$ cat config.mk
export PLATFORM = asap7
export DESIGN_NAME = pc_sequencer
export DESIGN_NICKNAME = d
export VERILOG_FILES = /design/src/rtl/pc_seq_pkg.sv /design/src/rtl/pc_seq_wait_timer.sv /design/src/rtl/pc_sequencer.sv
export SDC_FILE = /design/constraint.sdc
export NUM_CORES = 1
export LEC_CHECK = 0
export ABC_CLOCK_PERIOD_IN_PS = 510
export BUFFER_PORTS_ARGS = -buffer_cell BUFx2_ASAP7_75t_R
export CORE_UTILIZATION = 32
export CORNER = TC
export CTS_BUF_LIST = BUFx8_ASAP7_75t_R
export DETAILED_ROUTE_END_ITERATION = 10
export HOLD_SLACK_MARGIN = 10.0
export SETUP_SLACK_MARGIN = 15.0
export SLEW_MARGIN = 20
export SYNTH_ARGS = -nofsm -noshare
export SYNTH_HDL_FRONTEND = slang
export SYNTH_SLANG_ARGS = --single-unit
export TNS_END_PERCENT = 20
$ cat constraint.sdc
# times in ps, capacitances in fF
create_clock -name clock -period 510 [get_ports clock]
set_clock_uncertainty 20 [all_clocks]
set_input_delay 102 -clock clock [delete_from_list [all_inputs] [get_ports clock]]
set_output_delay 102 -clock clock [all_outputs]
set_load 0.5 [all_outputs]
$ cat src/rtl/pc_seq_pkg.sv
// Shared types for the fetch sequencer: FSM states, PC select codes, pending-redirect kinds.
// Pure declarations; no logic, no latency.
package pc_seq_pkg;

    typedef enum logic [1:0] {
        IDLE,
        FETCH,
        WAIT,
        FAULT
    } state_e;

    localparam logic [1:0] PS_HOLD = 2'b00;
    localparam logic [1:0] PS_INC  = 2'b01;
    localparam logic [1:0] PS_LOAD = 2'b10;
    localparam logic [1:0] PS_REL  = 2'b11;

    typedef enum logic [1:0] {
        PEND_NONE,
        PEND_BR,
        PEND_JMP
    } pend_e;

endpackage

$ cat src/rtl/pc_seq_wait_timer.sv
// Counts cycles spent waiting on imem; expired is combinational from the count (MAX_WAIT-1).
// clr wins over en; the count parks at the expiry value rather than wrapping.
module pc_seq_wait_timer #(
    parameter int MAX_WAIT = 8
) (
    input  logic clock,
    input  logic reset,
    input  logic clr,
    input  logic en,
    output logic expired
);

    localparam int CNT_W = $clog2(MAX_WAIT);
    localparam logic [CNT_W-1:0] CNT_LAST = CNT_W'(MAX_WAIT - 1);

    logic [CNT_W-1:0] cnt_q;
    logic [CNT_W-1:0] cnt_d;

    assign expired = (cnt_q == CNT_LAST);

    always_comb begin
        cnt_d = cnt_q;
        if (clr) begin
            cnt_d = '0;
        end else if (en && !expired) begin
            cnt_d = cnt_q + CNT_W'(1);
        end
    end

    always_ff @(posedge clock) begin
        if (reset) begin
            cnt_q <= '0;
        end else begin
            cnt_q <= cnt_d;
        end
    end

endmodule

$ cat src/rtl/pc_sequencer.sv
// Fetch-control FSM driving PC select/operand; optional trap entry via PC_SEQ_TRAP_EN.
// Outputs registered (decision at edge N visible in cycle N+1); imem stalls park in WAIT with redirects held pending.
module pc_sequencer #(
    parameter int DATA_W   = 32,
    parameter int MAX_WAIT = 8
`ifdef PC_SEQ_TRAP_EN
    ,
    parameter logic [DATA_W-1:0] TRAP_VECTOR = 32'h0000_0080
`endif
) (
    input  logic              clock,
    input  logic              reset,
    output logic              imem_req,
    input  logic              imem_ack,
    input  logic              stall,
    input  logic              jmp_valid,
    input  logic [DATA_W-1:0] jmp_target,
    input  logic              br_taken,
    input  logic [DATA_W-1:0] br_offset,
    output logic [1:0]        ps,
    output logic [DATA_W-1:0] pc_target,
    output logic              flush,
    output logic              fetch_fault
`ifdef PC_SEQ_TRAP_EN
    ,
    input  logic              trap_req
`endif
);

    import pc_seq_pkg::*;

    state_e              state_q, state_d;
    pend_e               pend_q, pend_d;
    logic [DATA_W-1:0]   pend_tgt_q, pend_tgt_d;
    logic [1:0]          ps_q, ps_d;
    logic [DATA_W-1:0]   pc_target_q, pc_target_d;
    logic                imem_req_q, imem_req_d;
    logic                flush_q, flush_d;
    logic                fetch_fault_q, fetch_fault_d;

    logic                tmr_clr;
    logic                tmr_en;
    logic                tmr_expired;

    logic                dec_jmp;
    logic                dec_br;
    logic [DATA_W-1:0]   dec_jmp_tgt;
    logic [DATA_W-1:0]   dec_br_tgt;

    // A redirect arriving in the same cycle as the ack is newer than the pending one.
    assign dec_jmp     = jmp_valid || (pend_q == PEND_JMP);
    assign dec_jmp_tgt = jmp_valid ? jmp_target : pend_tgt_q;
    assign dec_br      = br_taken || (pend_q == PEND_BR);
    assign dec_br_tgt  = br_taken ? br_offset : pend_tgt_q;

    pc_seq_wait_timer #(
        .MAX_WAIT (MAX_WAIT)
    ) u_wait_timer (
        .clock   (clock),
        .reset   (reset),
        .clr     (tmr_clr),
        .en      (tmr_en),
        .expired (tmr_expired)
    );

    always_comb begin
        state_d       = state_q;
        pend_d        = pend_q;
        pend_tgt_d    = pend_tgt_q;
        ps_d          = PS_HOLD;
        pc_target_d   = pc_target_q;
        flush_d       = 1'b0;
        fetch_fault_d = fetch_fault_q;
        tmr_clr       = 1'b0;
        tmr_en        = 1'b0;

        case (state_q)
            IDLE: begin
                state_d = FETCH;
            end
            FETCH, WAIT: begin
                if (imem_ack) begin
                    state_d = FETCH;
                    tmr_clr = 1'b1;
                    pend_d  = PEND_NONE;
                    if (dec_jmp) begin
                        ps_d        = PS_LOAD;
                        pc_target_d = dec_jmp_tgt;
                        flush_d     = 1'b1;
                    end else if (dec_br) begin
                        ps_d        = PS_REL;
                        pc_target_d = dec_br_tgt;
                        flush_d     = 1'b1;
                    end else if (!stall) begin
                        ps_d = PS_INC;
                    end
                end else begin
                    // A jump may replace a pending branch, never the reverse.
                    if (jmp_valid) begin
                        pend_d     = PEND_JMP;
                        pend_tgt_d = jmp_target;
                    end else if (br_taken && (pend_q != PEND_JMP)) begin
                        pend_d     = PEND_BR;
                        pend_tgt_d = br_offset;
                    end
                    if (state_q == FETCH) begin
                        state_d = WAIT;
                        tmr_en  = 1'b1;
                    end else if (tmr_expired) begin
                        state_d       = FAULT;
                        fetch_fault_d = 1'b1;
                    end else begin
                        tmr_en = 1'b1;
                    end
                end
            end
            default: begin
                state_d = state_q;
            end
        endcase

`ifdef PC_SEQ_TRAP_EN
        if (trap_req && (state_q != IDLE)) begin
            state_d       = FETCH;
            pend_d        = PEND_NONE;
            ps_d          = PS_LOAD;
            pc_target_d   = TRAP_VECTOR;
            flush_d       = 1'b1;
            fetch_fault_d = 1'b0;
            tmr_clr       = 1'b1;
            tmr_en        = 1'b0;
        end
`endif

        imem_req_d = (state_d == FETCH) || (state_d == WAIT);
    end

    always_ff @(posedge clock) begin
        if (reset) begin
            state_q       <= IDLE;
            pend_q        <= PEND_NONE;
            pend_tgt_q    <= '0;
            ps_q          <= PS_HOLD;
            pc_target_q   <= '0;
            imem_req_q    <= 1'b0;
            flush_q       <= 1'b0;
            fetch_fault_q <= 1'b0;
        end else begin
            state_q       <= state_d;
            pend_q        <= pend_d;
            pend_tgt_q    <= pend_tgt_d;
            ps_q          <= ps_d;
            pc_target_q   <= pc_target_d;
            imem_req_q    <= imem_req_d;
            flush_q       <= flush_d;
            fetch_fault_q <= fetch_fault_d;
        end
    end

    assign ps          = ps_q;
    assign pc_target   = pc_target_q;
    assign imem_req    = imem_req_q;
    assign flush       = flush_q;
    assign fetch_fault = fetch_fault_q;

endmodule
==> metrics.txt, run 1 <==
vias in the first global route 4281; Worst slew margin 23.7%; # setup viols final 0; pre-CTS setup slack 110 ps; Die X 15.6 um; Net Switching 124 uW; worst hold path type flip-flop to flip-flop; maximum buffer depth of the clock tree 2; WL per Instance 2.09 um; first-pass GRT wire length 2120 um; syn nets 532; CP Data Arrival Time 408 ps; Synth Area per Inst 0.127 um^2; post-synthesis sequential area ratio 37.2%; Yosys top cell area share 37.2%; data required time at the worst endpoint 537 ps; largest stage delay on the critical path 92 ps; yosys warns 1; PortBufs 106; Vias/cell 7.19; global placement routability congestion 0.513; Clk pwr share 32.3%; fmax 2630 MHz; commonest cells in the synthesized netlist 75 x DFFHQNx1, 64 x OA211x2, 47 x INVx1; compound-cell area share of the yosys netlist 39.3%; design area 68.6 um^2; RSZ-0062 raised after global routing false; sw frac 28.1%; Crit Path Category flip-flop to flip-flop; Sink Count 75; worst path cell trace XOR2x2 -> OR3x1 -> AND3x1 -> OA211x2 -> AO32x1; Initial Util 32.9%; Lkg Pwr 57.6 nW; pwr dens 6440 nW/um^2; crit share post-route 74.6%; Placed Area 66.3 um^2; Slew Limit Fails 0; # DRC 0; Hold-fix buffers, CTS 0; Ant. Diodes 0; TritonCTS Buffers 9; length of routed wiring on M2 585 um; Clock Pin Slew Worst Setup and Hold Paths 17 ps; Vias 4607; postcts setup bufs 0; ys flop type DFFHQNx1; pin slew with the least headroom to its limit 244 ps; hold path depth 1; CP Max Fanout 33; most frequent cell after synthesis DFFHQNx1; Synth area leaders DFFHQNx1 37%, OA211x2 13%, AOI21x1 6.7%, OAI21x1 6.7%, AO32x1 6.5%; Critical Path End Type flip-flop; sequential standard cell area 21.9 um^2; CP startpoint kind flip-flop; area share of fa/ha/maj cells after synthesis 0.446%; footprint of the multi-input gates 31.1 um^2; area grow syn2layout 16.6%; total power 442 uW; register bit total from synthesis 75; CTS resizes 0; gr usage total 6.72%; simple-gate share of the synthesized area 12.4%; XOR/XNOR Fraction of Synth Area 0.818%; routed wire length 1340 um; Clock Latency Late Sink 54 ps; antenna viol nets, final 0; post-synth top area cell DFFHQNx1; final setup TNS 0 ps; DRT iter0 DRCs 139; Ports 107; Row Count 49; fin crit period 380 ps; Die Area 242 um^2; nets 608; run status completed; Final WS setup 130 ps; main combinational cell family by area after synthesis compound AO/OA/AOI/OAI gates; drt pass-1 iters 3; core area 179 um^2; Peak VDD IR 1.78 mV; total grt overflow 0; Detailed Place HPWL 894 um; Hold Violations, Final 0; clock root buffer BUFx8; htree depth 3; CP max stage cell AND3x1; Fill cells 889; worst reg2reg path depth 5; die height 15.6 um; Post-Syn Area 58.8 um^2; pin count of the biggest net entering global routing 67; Comb pwr share 21.7%; Synth Instances 462; M3 WL 596 um; Pint 317 uW; synth unique cells 26; Max-Cap Viols 0; M4 wire len 91 um; ys async rst share 0%; Seq pwr share 46.0%; ratio of cells with drive above 1 in the final layout 43.8%; CTS tree built
==> cell type report <==
class / count / share of cell area [%]
Sequential cell: 75 / 31.9
Inverter: 47 / 3.04
Clock buffer: 11 / 2.81
Clock inverter: 5 / 0.489
Multi-Input combinational cell: 293 / 45.4
Tap cell: 98 / 4.17
Timing Repair Buffer: 112 / 12.2
==> placed cells by master, fill, tap and decap left out, drive strengths merged <==
cell      n
AO32     33
AO221     1
NOR2      2
DFFHQN   75
AOI21    34
AND4      1
OA21      4
AND3      3
BUF     123
NAND3     1
XOR2      2
OR4       1
AOI211    1
OA211    64
OAI21    34
NAND2    33
XNOR2     1
INV      52
AND2     36
AND5      1
MAJ       2
AO21     36
OR3       3
==> critical path: cells and delay by family, from the launching register on <==
family | cells | cell delay (ps)
xor+xnor | 1 | 34
flops | 1 | 66
compound gates | 2 | 120
simple gates | 2 | 126
==> registers in the layout, summed over array words and instances (netlist names) <==
| name | flops |
|---|---|
| pc_target | 32 |
| pend_tgt_q | 32 |
| fetch_fault | 1 |
| imem_req | 1 |
| state_q | 2 |
| ps | 2 |
| pend_q | 2 |
| u_wait_timer.cnt_q | 3 |
==> stage by stage <==
stage          instances  utilization [%]  hold WS (ps)
4_1_cts              641             38.4          34.0
5_1_grt              641             38.4          35.1
3_3_place_gp         625             37.1          33.4
2_1_floorplan        462                -          31.0
3_5_place_dp         625             37.1          33.9
6_report             641             38.4          33.6
==> power groups by stage <==
stage | clock [mW] | sequential (mW) | combinational [mW]
global placement | 0 | 0.209 | 0.0946
finish | 0.142 | 0.203 | 0.0959
floorplan | 0 | 0.208 | 0.0750
detailed placement | 0 | 0.209 | 0.0958
CTS | 0.145 | 0.203 | 0.0962
global route | 0.150 | 0.204 | 0.101
==> per-layer routing <==
metal | global-route usage [%] | share of wire (%) | vias up
M7 | 0 | 0 | -
M6 | 0 | 0 | 0
M5 | 2.74 | 4.9 | 0
M4 | 2.38 | 6.8 | 63
M3 | 12.1 | 45 | 233
M2 | 15.9 | 44 | 2508
M1 | - | - | 1803
==> final timing paths <==
kind	from	to	slack, ps
setup / recovery	pend_q[1]$_SDFFE_PP0P_	pc_target[22]$_SDFFE_PP0P_	130
hold / removal	fetch_fault$_SDFFE_PP0P_	fetch_fault$_SDFFE_PP0P_	34
setup reg to reg	pend_q[1]$_SDFFE_PP0P_	pc_target[22]$_SDFFE_PP0P_	130
hold reg to reg	fetch_fault$_SDFFE_PP0P_	fetch_fault$_SDFFE_PP0P_	34
==> logic make-up (layout without fill, tap and decap cells) <==
logic type                 count (synthesis)  in the layout
AOI/OAI and AO/OA                        207            207
DFF                                       75             75
and+or+nand+nor                           81             81
xor gates and xnor gates                   3              3
adders and majority gates                  2              2
buffers and inverters                     94            175
Power figures use the tool's default switching activity.
==> run 2: changes to the inputs <==
--- a/config.mk
+++ b/config.mk
@@ -5,7 +5,7 @@
 export SDC_FILE = /design/constraint.sdc
 export NUM_CORES = 1
 export LEC_CHECK = 0
-export ABC_CLOCK_PERIOD_IN_PS = 510
+export ABC_CLOCK_PERIOD_IN_PS = 360
 export BUFFER_PORTS_ARGS = -buffer_cell BUFx2_ASAP7_75t_R
 export CORE_UTILIZATION = 32
 export CORNER = TC
==> constraint.sdc (replaced) <==
# times in ps, capacitances in fF
create_clock -name clock -period 360 [get_ports clock]
set_clock_uncertainty 20 [all_clocks]
set_input_delay 72 -clock clock [delete_from_list [all_inputs] [get_ports clock]]
set_output_delay 72 -clock clock [all_outputs]
set_load 0.5 [all_outputs]
==> run 2 against run 1 <==
Critical endpoint is now pend_tgt_q[4]$_SDFFE_PP0P_. Largest cell class unchanged. Register-to-register slack got worse by 100 ps. Setup slack got worse by 100 ps. Clock power rose by 37%. Critical path type unchanged. Combinational power rose by 46%. Power rose by 41%. Final cell count rose by 1.6%. Fmax rose by 14%. Die area did not move. Utilization rose by 0.52 points.
==> metrics.txt, run 2 (synthesis gave the netlist of run 1 again) <==
Clock Latency Late Sink 53 ps (about the same); total grt overflow 0 (unchanged); nets 618 (+1.6%); area grow syn2layout 18.2%; Critical Path End Type flip-flop; total power 622 uW (+41%); maximum buffer depth of the clock tree 2 (unchanged); Comb pwr share 22.5% (+0.8 points); fin crit period 334 ps (-45.9 ps); pin slew with the least headroom to its limit 161 ps (-83.5 ps); Seq pwr share 46.4% (+0.4 points); Lkg Pwr 59.0 nW (+2.4%); routed wire length 1290 um (-3.8%); WL per Instance 1.98 um (-5.3%); crit share post-route 92.9% (+18 points); fmax 2990 MHz (+14%); Row Count 49 (unchanged); gr usage total 6.53% (-0.19 points); clock root buffer BUFx8; drt pass-1 iters 4 (+1); Slew Limit Fails 0 (unchanged); Pint 452 uW (+42%); Hold Violations, Final 0 (unchanged); pwr dens 8950 nW/um^2 (+39%); Vias 4639 (+0.69%); Ant. Diodes 0 (unchanged); # DRC 0 (unchanged); pin count of the biggest net entering global routing 65 (-3.0%); CP Max Fanout 64 (+94%); CTS tree built; sw frac 27.3% (-0.80 points); M3 WL 573 um (-3.9%); Clk pwr share 31.1% (-1.2 points); Die X 15.6 um (unchanged); Die Area 242 um^2 (unchanged); worst hold path type primary input to flip-flop; Clock Pin Slew Worst Setup and Hold Paths 16 ps (about the same); Net Switching 170 uW (+37%); Worst slew margin 49.8% (+26 points); vias in the first global route 4342 (+1.4%); CP Data Arrival Time 355 ps (-53 ps); CP startpoint kind flip-flop; # setup viols final 0 (unchanged); ratio of cells with drive above 1 in the final layout 44.8% (+1.0 points); Peak VDD IR 2.21 mV (+24%); htree depth 3 (unchanged); core area 179 um^2 (unchanged); RSZ-0062 raised after global routing false; antenna viol nets, final 0 (unchanged); Vias/cell 7.13 (-0.85%); DRT iter0 DRCs 159 (+14%); global placement routability congestion 0.509 (-0.72%); Max-Cap Viols 0 (unchanged); length of routed wiring on M2 538 um (-8.0%); Ports 107 (unchanged); first-pass GRT wire length 2070 um (-2.6%); Hold-fix buffers, CTS 0 (unchanged); PortBufs 106 (unchanged); commonest non-fill, non-tap cells in the layout 106 x BUFx2, 73 x DFFHQNx1, 64 x OA211x2, 48 x INVx1, 36 x AO21x1; final setup TNS 0 ps (unchanged); data required time at the worst endpoint 381 ps (-157 ps); Detailed Place HPWL 910 um (+1.8%); Sink Count 75 (unchanged); die height 15.6 um (unchanged); most common cell after layout, fill and taps aside BUFx2; run status completed; Crit Path Category flip-flop to flip-flop; TritonCTS Buffers 9 (unchanged); Initial Util 32.9% (unchanged); M4 wire len 108 um (+19%)
## run 2: changes by cell type in the layout (fill, tap and decap cells not counted)
| cell | delta |
|---|---|
| BUFx3 | +8 |
| BUFx6f | +2 |
| DFFHQNx1 | -2 |
| DFFHQNx2 | +2 |
| INVx1 | +2 |
| INVx3 | -2 |
| INVx2 | +1 |
| INVx4 | -1 |
## run 2: power groups by stage
stage                     clock [mW]  combinational, mW  sequential [mW]
after floorplan                    0              0.106            0.295
after global placement             0              0.136            0.296
after detailed placement           0              0.137            0.296
after CTS                      0.198              0.138            0.288
after global routing           0.206              0.147            0.289
final                          0.194              0.140            0.289
## run 2: path summary, 6_finish.rpt
kind                            start                          to  slack (ps)  cells after the start
max             state_q[1]$_SDFF_PP0_  pend_tgt_q[4]$_SDFFE_PP0P_          26                      6
min                             reset       state_q[0]$_SDFF_PP0_          17                      2
max reg2reg     state_q[1]$_SDFF_PP0_  pend_tgt_q[4]$_SDFFE_PP0P_          26                      6
min reg2reg  fetch_fault$_SDFFE_PP0P_    fetch_fault$_SDFFE_PP0P_          35                      1
## run 2: through the flow
| stage | cell area, um^2 | cells | worst slack [ps] | util (%) | hold slack, ps |
|---|---|---|---|---|---|
| CTS | 69.2 | 648 | 47.2 | 38.8 | 15.9 |
| global route | 69.5 | 651 | 22.5 | 38.9 | 13.8 |
| detailed placement | 67.1 | 632 | 44.6 | 37.5 | 34.7 |
| finish | 69.5 | 651 | 25.7 | 38.9 | 16.9 |
| floorplan | 58.8 | 462 | 60.5 | - | 31.0 |
| global placement | 67.1 | 632 | 49.0 | 37.5 | 34.0 |
## run 2: what timing repair did
action | CTS | global route
resized for setup | 0 | 2
setup buffers | 0 | 3
endpoints found under the setup margin | 0 | 10
## run 2: routing by layer
metal  part of all wire (%)  track usage [%]  vias to the layer above
M1                        -                -                     1823
M6                        0                0                        0
M4                      8.4             2.44                       73
M7                        0                0                        -
M2                       42             15.0                     2482
M3                       44             11.7                      261
M5                      5.2             3.07                        0
## run 2: layout make-up
type | instances | area (um^2)
clock inverters | 5 | 0.248
inverters | 47 | 2.08
flip-flops and latches | 75 | 21.9
repair buffers | 122 | 9.36
multi-input cells | 293 | 31.1
fillers | 842 | 109
clock buffers | 11 | 1.92
well taps | 98 | 2.86
## run 2: worst max-delay path, cell delays in order, from the launching register on
cell and delay (ps):
DFFHQNx2 76, XOR2x2 50, AND2x4 25, OAI21x1 12
BUFx6f 32, NAND2x1 30, OA211x2 31
==> run 3: changes to the inputs <==
--- a/config.mk
+++ b/config.mk
@@ -7,9 +7,9 @@
 export LEC_CHECK = 0
 export ABC_CLOCK_PERIOD_IN_PS = 360
 export BUFFER_PORTS_ARGS = -buffer_cell BUFx2_ASAP7_75t_R
+export CORE_ASPECT_RATIO = 0.8
 export CORE_UTILIZATION = 32
 export CORNER = TC
-export CTS_BUF_LIST = BUFx8_ASAP7_75t_R
 export DETAILED_ROUTE_END_ITERATION = 10
 export HOLD_SLACK_MARGIN = 10.0
 export SETUP_SLACK_MARGIN = 15.0
==> run 3 against run 2 <==
Fmax rose by 5.9%. Via count decreased by 0.30%. Clock-buffer cell count is 4 higher. Sequential power about the same. Hold slack better by 2.8 ps. Final cell count is 1.5% lower. Die area up 0.15%. Clock power increased by 38%. Design area is 0.88% higher. Non-clock buffer count is the same. Register-to-register slack better by 19 ps. Global-route usage is 0.26 points higher. Critical endpoint is now pend_tgt_q[14]$_SDFFE_PP0P_. Largest cell class unchanged.
==> metrics.txt, run 3 (synthesis gave the netlist of run 1 again) <==
run status completed; pin count of the biggest net entering global routing 55 (-15%); Max-Cap Viols 0 (unchanged); worst r2r src state_q[1]$_SDFF_PP0_; WL per Instance 2.06 um (+4.3%); fin util 39.0% (+0.12 points); area grow syn2layout 19.2%; pin slew with the least headroom to its limit 116 ps (-44.4 ps); most common cell after layout, fill and taps aside BUFx2; length of routed wiring on M2 557 um (+3.5%); Hold Violations, Final 0 (unchanged); vias in the first global route 4350 (+0.18%); Vias/cell 7.22 (+1.3%); RR Endpoint pend_tgt_q[14]$_SDFFE_PP0P_; CP Max Fanout 30 (-53%); gr usage total 6.79% (+0.26 points); data required time at the worst endpoint 393 ps (+13 ps); uppermost layer routed M5; worst hold path type primary input to flip-flop; TritonCTS Buffers 9 (unchanged); M3 WL 577 um (+0.70%); largest stage delay on the critical path 77 ps (about the same); Slew Limit Fails 0 (unchanged); RSZ-0062 raised after global routing false; core area 180 um^2 (+0.57%); first-pass GRT wire length 2140 um (+3.3%); clock root buffer BUFx4; final setup TNS 0 ps (unchanged); CP max stage cell DFFHQNx1; htree depth 3 (unchanged); Lkg Pwr 60.6 nW (+2.8%); die height 14.1 um (-9.2%); CTS tree built; CP Data Arrival Time 349 ps (-6 ps); drt pass-1 iters 3 (-1); fin crit period 316 ps (-18.5 ps); hold path startpoint reset; DRT iter0 DRCs 80 (-50%); worst path cell trace XOR2x2 -> AND2x4 -> OAI21x1 -> BUFx3 -> NAND2x1 -> OA211x2; Vias 4625 (-0.30%); Clock Latency Late Sink 65 ps (+11 ps); Crit Path Category flip-flop to flip-flop; global placement routability congestion 0.534 (+4.8%); Peak VDD IR 2.87 mV (+30%); Detailed Place HPWL 931 um (+2.3%); Ports 107 (unchanged); pwr dens 9860 nW/um^2 (+10%); Worst slew margin 63.6% (+14 points); PortBufs 106 (unchanged); fmax 3170 MHz (+5.9%); Sink Count 75 (unchanged); routed wire length 1320 um (+2.7%); Initial Util 32.8% (-0.19 points); # setup viols final 0 (unchanged); commonest non-fill, non-tap cells in the layout 107 x BUFx2, 75 x DFFHQNx1, 64 x OA211x2, 45 x INVx1, 36 x AO21x1; nets 618 (unchanged); hold path depth 3 (+1); # DRC 0 (unchanged); worst reg2reg path depth 6 (unchanged); Die Area 242 um^2 (+0.15%); R2R Setup Slk 44 ps (+19 ps); Row Count 44 (-10%); footprint of the multi-input gates 31.1 um^2 (unchanged); CP startpoint kind flip-flop; postcts setup bufs 0 (unchanged); Ant. Diodes 0 (unchanged); maximum buffer depth of the clock tree 2 (unchanged); ratio of cells with drive above 1 in the final layout 45.0% (+0.18 points); sequential standard cell area 21.9 um^2 (-0.13%); antenna viol nets, final 0 (unchanged); Fill cells 881 (+4.6%); crit path buf inv count 1 (unchanged); Die X 17.2 um (+10%); Critical Path End Type flip-flop; delay-heaviest family, CP flip-flops; Hold Path Sink fetch_fault$_SDFFE_PP0P_; total grt overflow 0 (unchanged); crit share post-route 87.7% (-5.1 points); M4 wire len 141 um (+31%); Clock Pin Slew Worst Setup and Hold Paths 24 ps (+9 ps)
## run 3: power breakdown
| part | leakage [nW] | switching (mW) | internal, mW |
|---|---|---|---|
| combinational | 39.4 | 0.0696 | 0.0686 |
| clock | 4.46 | 0.0946 | 0.173 |
| sequential | 16.7 | 0.0125 | 0.273 |
| total | 60.6 | 0.177 | 0.515 |
## run 3: worst max-delay path by stage
| stage | start | end | depth (start not counted) |
|---|---|---|---|
| final | state_q[1]$_SDFF_PP0_ | pend_tgt_q[14]$_SDFFE_PP0P_ | 6 |
| after global routing | state_q[1]$_SDFF_PP0_ | pend_tgt_q[9]$_SDFFE_PP0P_ | 6 |
| after CTS | state_q[1]$_SDFF_PP0_ | pend_tgt_q[31]$_SDFFE_PP0P_ | 6 |
| after detailed placement | state_q[1]$_SDFF_PP0_ | pend_tgt_q[9]$_SDFFE_PP0P_ | 6 |
| after global placement | imem_ack | pend_tgt_q[14]$_SDFFE_PP0P_ | 7 |
| after floorplan | imem_ack | pend_tgt_q[4]$_SDFFE_PP0P_ | 7 |
## run 3: timing repair
action	4_1_cts	5_1_grt
gates resized for setup	0	0
hold buffers	1	0
hold endpoints to repair	3	0
## run 3: metal layers
layer / vias up / global-route usage, %
M6: 0 / 0
M3: 291 / 12.1
M1: 1823 / -
M4: 57 / 3.34
M7: - / 0
M2: 2454 / 15.9
M5: 0 / 1.82
## run 3: metrics by stage
step           cells  total power, mW  setup WS [ps]  hold slack, ps  cell area, um^2
2_1_floorplan    462            0.401           60.5            31.0             58.8
3_3_place_gp     624            0.434           51.1            34.1             67.0
3_5_place_dp     624            0.435           46.5            33.8             67.0
4_1_cts          641            0.697           47.2            17.9             70.1
5_1_grt          641            0.713           35.3            17.2             70.1
6_report         641            0.691           44.3            19.6             70.1
## run 3: worst register-to-register path, stage by stage, from the launching register on
cell      delay, ps
DFFHQNx1         77
XOR2x2           60
AND2x4           28
OAI21x1          14
BUFx3            43
NAND2x1          34
OA211x2          29
## run 3: cell type report
cell class / count / share of cell area, %
Clock buffer: 15 / 4.26
Clock inverter: 1 / 0.104
Sequential cell: 75 / 31.2
Tap cell: 88 / 3.66
Inverter: 47 / 2.97
Multi-Input combinational cell: 293 / 44.4
Timing Repair Buffer: 122 / 13.4
